**config.mk**
```make
export PLATFORM = ihp-sg13g2
export DESIGN_NAME = fft_frame_sequencer
export DESIGN_NICKNAME = d
export VERILOG_FILES = /design/src/rtl/fft_frame_sequencer.sv
export SDC_FILE = /design/constraint.sdc
export NUM_CORES = 1
export LEC_CHECK = 0
export ABC_AREA = 1
export BUFFER_PORTS_ARGS = -buffer_cell sg13g2_buf_2
export CAP_MARGIN = 20
export CORE_AREA = 18 18 81 84
export CTS_CLUSTER_DIAMETER = 30
export DETAILED_ROUTE_END_ITERATION = 8
export DIE_AREA = 0 0 99 102
export PLACE_DENSITY = 0.69
export SLEW_MARGIN = 30
export SYNTH_ARGS = -nofsm -noshare
export SYNTH_HDL_FRONTEND = slang
export SYNTH_SLANG_ARGS = --single-unit
export TNS_END_PERCENT = 100
```
**constraint.sdc**
```tcl
create_clock -name clock -period 1.61 [get_ports clock]
set_input_delay 0 -clock clock [delete_from_list [all_inputs] [get_ports clock]]
set_output_delay 0 -clock clock [all_outputs]
set_load 0.005 [all_outputs]
```
**src/rtl/fft_frame_sequencer.sv**
```systemverilog
// fft_frame_sequencer: frames one 1024-point FFT transaction
// (clear, load, wait, clear, unload, done) around the address counter.
module fft_frame_sequencer #(
    parameter int TIMEOUT_CYCLES = 4096,
    parameter int TO_WIDTH       = 13
) (
    input  logic       clock,
    input  logic       reset_n,
    input  logic       start,
    input  logic       continuous,
    input  logic       sample_valid,
    input  logic       fft_done,
    input  logic       fft_dv,
    input  logic       tc_counter,
    output logic       sclr_counter,
    output logic       en_counter,
    output logic       fft_start,
    output logic       fft_unload,
    output logic       busy,
    output logic       frame_done,
    output logic       err_timeout,
    output logic       err_overrun,
    output logic [2:0] state_dbg
);

    typedef enum logic [2:0] {
        IDLE       = 3'd0,
        CLR_LOAD   = 3'd1,
        LOAD       = 3'd2,
        WAIT_DONE  = 3'd3,
        CLR_UNLOAD = 3'd4,
        UNLOAD     = 3'd5,
        DONE       = 3'd6
    } state_t;

    localparam logic [TO_WIDTH-1:0] TO_LAST = TO_WIDTH'(TIMEOUT_CYCLES - 1);

    state_t              state;
    state_t              state_nx;
    logic [TO_WIDTH-1:0] to_cnt;
    logic                to_hit;
    logic                ovr_hit;
    logic                clr_err;

    // Next-state decode plus error set/clear strobes.
    always_comb begin
        state_nx = state;
        to_hit   = 1'b0;
        ovr_hit  = 1'b0;
        clr_err  = 1'b0;
        case (state)
            IDLE: begin
                if (start) begin
                    state_nx = CLR_LOAD;
                    clr_err  = 1'b1;
                end
            end
            CLR_LOAD: begin
                ovr_hit  = sample_valid;
                state_nx = LOAD;
            end
            LOAD: begin
                if (sample_valid && tc_counter)
                    state_nx = WAIT_DONE;
            end
            WAIT_DONE: begin
                ovr_hit = sample_valid;
                if (fft_done) begin
                    state_nx = CLR_UNLOAD;
                end else if (to_cnt == TO_LAST) begin
                    to_hit   = 1'b1;
                    state_nx = IDLE;
                end
            end
            CLR_UNLOAD: begin
                ovr_hit  = sample_valid;
                state_nx = UNLOAD;
            end
            UNLOAD: begin
                ovr_hit = sample_valid;
                if (fft_dv && tc_counter)
                    state_nx = DONE;
            end
            DONE: begin
                ovr_hit  = sample_valid;
                state_nx = continuous ? CLR_LOAD : IDLE;
            end
            default: state_nx = IDLE;
        endcase
    end

    assign sclr_counter = (state == CLR_LOAD) || (state == CLR_UNLOAD);
    assign en_counter   = ((state == LOAD) && sample_valid) ||
                          ((state == UNLOAD) && fft_dv);
    assign busy         = (state != IDLE);
    assign state_dbg    = state;

    // State register.
    always_ff @(posedge clock or negedge reset_n) begin
        if (!reset_n) state <= IDLE;
        else          state <= state_nx;
    end

    // Pulses registered from the next state so they align with that state.
    always_ff @(posedge clock or negedge reset_n) begin
        if (!reset_n) begin
            fft_start  <= 1'b0;
            fft_unload <= 1'b0;
            frame_done <= 1'b0;
        end else begin
            fft_start  <= (state_nx == CLR_LOAD);
            fft_unload <= (state_nx == CLR_UNLOAD);
            frame_done <= (state_nx == DONE);
        end
    end

    // Timeout counter runs only in WAIT_DONE and sits at zero elsewhere.
    always_ff @(posedge clock or negedge reset_n) begin
        if (!reset_n)                to_cnt <= '0;
        else if (state == WAIT_DONE) to_cnt <= to_cnt + TO_WIDTH'(1);
        else                         to_cnt <= '0;
    end

    // Sticky error flags, cleared only by a fresh start from IDLE.
    always_ff @(posedge clock or negedge reset_n) begin
        if (!reset_n) begin
            err_timeout <= 1'b0;
            err_overrun <= 1'b0;
        end else begin
            if (clr_err)     err_timeout <= 1'b0;
            else if (to_hit) err_timeout <= 1'b1;
            if (clr_err)      err_overrun <= 1'b0;
            else if (ovr_hit) err_overrun <= 1'b1;
        end
    end

endmodule

```
Word-level counts from Yosys, hierarchy flattened

Cells that the tools add are included.

Register bits: 21
Output and inout bits: 11
Word-level logic and storage cells: 47

$add $sub $neg: 1
Equality and inequality tests: 10
Multiplexer cells: 18
Reduce and logical (&&, ||, !) cells: 11

Operator list:

| cell                  | count |
|---|---|
| $pmux 3 s7            | 1 |
| $eq 3x3->1 const B    | 5 |
| $mux 3                | 5 |
| $add 13x1->13 const B | 1 |
| $eq 13x12->1 const B  | 1 |
| $mux 13               | 1 |
| $mux 1                | 11 |
| $eq 3x1->1 const B    | 2 |
| $eq 3x2->1 const B    | 2 |
| $reduce_or 5->1       | 1 |
| $logic_and 1x1->1     | 4 |
| $reduce_bool 2->1     | 2 |
| $logic_not 3->1       | 1 |
| $reduce_bool 3->1     | 1 |
| $logic_or 1x1->1      | 2 |

Logic depth before layout (Yosys ltp)

Gate-level depths: netlist of run 1.

Depth after elaboration: 6
Depth in mapped cells: 9
Depth with buffers taken out: 9

Worst setup path before layout of run 1

No wires, ideal clock.

Path type: reg2reg
Start: register to_cnt[0]
End: register err_timeout
Library setup time: 0.123 ns
Arrival time: 0.964 ns
Required time: 1.487 ns
Path slack: 0.523 ns
Cell stages (with the launch flop): 9
Cells stage by stage: dfrbpq_1 nand2_2 nor3_2 nand3_1 nor3_2 nand3_1 nor3_2 nand3_1 a21oi_1

Cells in the longest elaborated chain, start to end: 5

RTL lines:

| element                     | RTL line | text |
|---|---|---|
| start: declaration          | 40       | `logic [TO_WIDTH-1:0] to_cnt;` |
| start signal: assignment    | 120      | `else if (state == WAIT_DONE) to_cnt <= to_cnt + TO_WIDTH'(1);` |
| $eq 13x12->1                | 70       | `end else if (to_cnt == TO_LAST) begin` |
| $mux 1                      | 70       |  |
| $mux 1                      | 68       | `if (fft_done) begin` |
| $mux 1                      | 51       | `case (state)` |
| $reduce_bool 2->1 (no line) | --       |  |
| end signal: assignment      | 127      | `err_timeout <= 1'b0;` |
| end signal: assignment      | 130      | `if (clr_err) err_timeout <= 1'b0;` |
| end signal: assignment      | 131      | `else if (to_hit) err_timeout <= 1'b1;` |
| end: declaration            | 21       | `output logic err_timeout,` |

Every way passes these cells.
A chain may end at the register's enable or synchronous reset.

Worst setup path after layout of run 1

Same ends and word-level chain as after synthesis.

==> run_results.csv, run 1 <==
group,metric,value,unit
hold_path,hp-start,"start",
grt,antenna_found_initial,0,
routing,via_per_inst,5.315,
layout,fin_util,0.5308,
run,cap_violations,0,
clock_tree,clockRootBuffer,"buf_2",
timing,fmax,766.0,MHz
synth,postSynthAreaPerCell,15.58,um2
hold_path,whs_path_depth,3,
synth,synth_warnings,1,
timing,period_share,0.8108,
synth,syn-cell-area,1807,um2
hold_path,worstHoldPathType,"in -> reg",
layout,finalNonFillerCells,149,
routing,routed_wl,2898,um
synth,synthTopCellsByCount,"26 x nor2_1, 21 x dfrbpq_1, 20 x inv_1",
clock_tree,cts_resized,0,
grt,track_usage,0.04464,
routing,num_vias,792,
routing,wire_per_inst,19.45,um
hold_path,min_to,"err_overrun",
pwr,total_power,1.287,mW
placement,pre_cts_slack,0.2914,ns
floorplan,io_pins,19,
timing,finalHoldViolCount,0,
grt,overflow,0,
floorplan,die_w,99,um
synth,synth_most_common_cell,"nor2_1",
synth,yosys.area.top_type,"dfrbpq_1",
synth,synth.distinct_cells,19,
placement,place_inst,136,
layout,stdcell_area,2128,um2
placement,gp_congestion,0.4546,
clock_tree,clockBufferDepth,2,
grt,grt_pass1_wl,4744,um
timing,fin_ws,0.3045,ns
clock_tree,cts_tree,"done",
critical_path,r2r_cells,8,
floorplan,die_area,10100,um2
floorplan,placementRows,17,
synth,synth_cells,116,
routing,drtAntennaViolNets,0,
grt,grt_max_degree,9,
critical_path,worstPathRequired,1.69,ns
clock_tree,cts.sinks,21,
layout,drive_gt1_frac,0.2215,
synth,netlist.area_leader.share,0.5693,
clock_tree,cts_made_buffers,5,
synth,synth_flop_cell,"dfrbpq_1",
routing,wl_metal2,1694,um
synth,yosys-top-cells-area,"dfrbpq_1 57%, nor2_1 10%, nor3_1 7.0%",
placement,dpl-instance-area,1985,um2
timing,holdWs,0.05034,ns
placement,dp.final_hpwl,2265,um
routing,dr.pass1.iters,4,
routing,dr.max_layer_used,"Metal4",
placement,port_buffers,18,
timing,setup-tns-final,0,ns
timing,slew_headroom,0.9077,
critical_path,critPathArrivalTime,1.38,ns
floorplan,core,4010,um2
clock_tree,htreeDepth,2,
grt,first_global_vias,804,
clock_tree,clk_pin_slew,0.06,ns
floorplan,n_tap_cell,0,
critical_path,r2r_start,"to_cnt[0]",
timing,rsz0062_at_grt,"false",
timing,slew_violations,0,
timing,clock_skew,0.01220,ns
pwr,vdd_ir_drop_max,3.327,mV
routing,drc_errors,0,
timing,worst_pin_slew,0.2315,ns
status,status,"completed",
timing,drv_fanout,0,
critical_path,r2r_setup_slack,0.30,ns
critical_path,startpoint_type,"flip-flop",
layout,area_delta_synth_final,17.77,%
synth,syn-num-nets,124,
pwr,p_per_area,604.7,nW/um2
critical_path,critPathMaxFanout,4,
pwr,p_leak,124.2,nW
critical_path,end_kind,"flip-flop",
synth,synth_seq_cells,21,
layout,final_nets,156,
critical_path,crit_type,"reg -> reg",
floorplan,die_y,102,um
clock_tree,insertion_delay,0.21,ns
routing,wl_metal4,76,um
routing,route.metal3.wl,1127,um
layout,n_antenna_cell,0,
synth,ys_seq_area_frac,0.5693,
timing,setup_viol,0,
floorplan,initial_utilization,0.4507,
timing,min_period,1.305,ns
critical_path,r2r-end,"err_timeout",
routing,drt-initial-drc-count,57,
-- cells in the final DEF, fill, tap and decap left out, drive strengths merged --
master | synthesis | layout
or2 | 1 | 1
dlygate4sd3 | 0 | 5
nor2 | 26 | 26
o21ai | 2 | 2
and2 | 1 | 1
nand3 | 6 | 6
a21oi | 4 | 4
dfrbpq | 21 | 21
nor2b | 3 | 3
nand4 | 2 | 2
buf | 1 | 26
nand2b | 1 | 1
nand2 | 7 | 7
inv | 22 | 25
nor3 | 19 | 19
-- critical path: stages, from the launching register on --
cell and delay [ns]:
dfrbpq_1 0.23, nand2_2 0.07, nor3_2 0.11, nand3_1 0.16, nor3_2 0.14, nand3_1 0.15
nor3_2 0.14, nand3_1 0.12, a21oi_1 0.08
-- metal layers --
layer / track usage / vias up
Metal5: 0 / -
Metal4: 0 / 0
Metal1: - / 445
Metal2: 0.1227 / 339
Metal3: 0.06206 / 8
-- power by group --
| part | switching (mW) | internal (mW) | total (mW) |
|---|---|---|---|
| sequential | 0.0348 | 0.796 | 0.831 |
| combinational | 0.152 | 0.123 | 0.274 |
| clock | 0.114 | 0.0676 | 0.182 |
| total | 0.301 | 0.986 | 1.29 |
-- how the worst max path moves through the flow --
stage	endpoint	slack, ns	from
final	err_timeout	0.30	to_cnt[0]
after global routing	err_timeout	0.11	to_cnt[0]
after CTS	err_timeout	0.27	to_cnt[0]
after detailed placement	err_timeout	0.29	to_cnt[0]
after global placement	err_timeout	0.35	to_cnt[0]
after floorplan	err_timeout	0.52	to_cnt[0]
-- sequential cells by signal, indices dropped and copies added (netlist names) --
register	cells
err_overrun	1
to_cnt	13
frame_done	1
fft_start	1
state_dbg	3
fft_unload	1
err_timeout	1
-- layout make-up --
class	count	area (um2)
sequential	21	1029
clock buffer	5	45.36
fill	239	1882
timing repair buffer	26	266.7
clock inverter	3	16.33
multi-input combinational	72	644.1
inverter	22	127.0
-- timing repair --
item,CTS,global route
endpoints found under the setup margin,0,0
setup buffers,0,0
hold endpoints to repair,3,4
hold buffers,4,1
-- logic make-up (layout without fill, tap and decap cells) --
| group | count (synthesis) | after routing | share of synthesized area |
|---|---|---|---|
| buffers and inverters | 23 | 56 | 0.07430 |
| and+or+nand+nor | 66 | 66 | 0.3263 |
| DFF | 21 | 21 | 0.5693 |
| AOI/OAI and AO/OA | 6 | 6 | 0.03012 |
Note: power is estimated with default switching activity, not from simulation.
==> run 2, diff against run 1 <==
- clock period: 1.61 -> 1.3 ns (I/O delays scaled with it)
==> run_results.csv, run 2 (synthesis results as in run 1) <==
group,metric,value,unit
status,status,"complete, but fails checks",
status,violations,"negative setup slack",
layout,n_antenna_cell,0,
routing,route.metal3.wl,1188,um
routing,wl_metal4,69,um
critical_path,critPathArrivalTime,1.37,ns
grt,grt_pass1_wl,5198,um
routing,via_per_inst,5.212,
layout,final_nets,163,
layout,mostFrequentLayoutCells,"26 x nor2_1, 23 x inv_1, 23 x buf_2",
layout,final_common_cell,"nor2_1",
floorplan,n_tap_cell,0,
placement,port_buffers,18,
routing,drt-initial-drc-count,38,
timing,slew_headroom,0.9083,
grt,grt_max_degree,9,
routing,num_vias,813,
floorplan,die_area,10100,um2
clock_tree,cts.sinks,21,
layout,largest_reg_flops,13,
clock_tree,insertion_delay,0.19,ns
clock_tree,htreeDepth,2,
timing,min_period,1.302,ns
floorplan,core,4010,um2
floorplan,placementRows,17,
clock_tree,clockBufferDepth,2,
floorplan,die_w,99,um
floorplan,die_y,102,um
layout,regMostFlops,"to_cnt",
routing,wl_metal2,1773,um
critical_path,end_kind,"flip-flop",
layout,area_delta_synth_final,20.78,%
pwr,vdd_ir_drop_max,5.688,mV
placement,gp_congestion,0.4546,
grt,first_global_vias,870,
timing,fmax,768.3,MHz
pwr,p_leak,123.9,nW
clock_tree,clk_pin_slew,0.07,ns
timing,fin_ws,-0.001612,ns
layout,drive_gt1_frac,0.2436,
timing,finalHoldViolCount,0,
placement,dp.final_hpwl,2316,um
clock_tree,cts_made_buffers,5,
routing,drtAntennaViolNets,0,
placement,pre_cts_slack,0.02333,ns
critical_path,crit_type,"reg -> reg",
hold_path,worstHoldPathType,"in -> async",
critical_path,startpoint_type,"flip-flop",
clock_tree,cts_tree,"done",
grt,track_usage,0.04714,
pwr,total_power,1.595,mW
clock_tree,clockRootBuffer,"buf_2",
routing,drc_errors,0,
layout,fin_util,0.5443,
timing,clock_skew,0.008227,ns
critical_path,critPathMaxFanout,3,
timing,setup_viol,1,
timing,drv_fanout,0,
routing,dr.pass1.iters,4,
timing,slew_violations,0,
run,cap_violations,0,
routing,routed_wl,3031,um
critical_path,critPathLaunch,"to_cnt[0]",
routing,wire_per_inst,19.43,um
timing,rsz0062_at_grt,"true",
timing,worst_pin_slew,0.2300,ns
critical_path,r2r_start,"to_cnt[0]",
floorplan,io_pins,19,
pwr,p_per_area,730.5,nW/um2
grt,overflow,0,
critical_path,worstPathRequired,1.36,ns
grt,antenna_found_initial,0,
timing,holdWs,0.03260,ns
floorplan,initial_utilization,0.4507,
timing,period_share,1.001,
-- run 2: report_power, final --
group | internal (mW) | total (mW) | switching (mW)
combinational | 0.155 | 0.345 | 0.191
sequential | 0.989 | 1.03 | 0.0404
clock | 0.0838 | 0.220 | 0.136
-- run 2: routing by layer --
metal | global-route usage | share of wire | vias up
Metal3 | 0.07061 | 0.39 | 12
Metal1 | - | - | 463
Metal5 | 0 | 0 | -
Metal2 | 0.1232 | 0.58 | 338
Metal4 | 0 | 0.023 | 0
-- run 2: final timing paths --
path | slack [ns] | end | depth (start not counted)
min reg2reg | 0.30 | err_overrun | 2
max | -0.002 | err_timeout | 8
min in group clock | 0.06 | err_overrun | 3
min | 0.03 | to_cnt[9] | 1
max reg2reg | -0.002 | err_timeout | 8
max in group asynchronous | 0.96 | err_timeout | 2
-- run 2: per-stage QoR --
stage,instances,instance area [um2],TNS [ns]
global placement,138,1999,0
finish,156,2183,-0.001612
detailed placement,138,1999,0
floorplan,116,1807,0
global route,156,2183,-0.2048
CTS,149,2110,0
-- run 2: area by class of cell --
type                    count  area, um2
multi-input cells          72      649.6
repair buffers             33      308.4
clock inverters             3      16.33
clock buffers               5      45.36
inverters                  22      127.0
fillers                   228       1827
flip-flops and latches     21       1036
-- run 2: critical path: stages, from the launching register on --
cell      delay (ns)
dfrbpq_2        0.21
nand2_2         0.06
nor3_2          0.11
nand3_1         0.16
nor3_2          0.15
nand3_1         0.14
nor3_2          0.14
nand3_1         0.12
a21oi_1         0.08
-- run 2: what timing repair did --
| action | 4_1_cts | 5_1_grt |
|---|---|---|
| endpoints found under the setup margin | 0 | 3 |
| resized for setup | 0 | 5 |
| endpoints found under the hold margin | 3 | 1 |
| setup buffers | 0 | 6 |
| hold buffers | 3 | 1 |
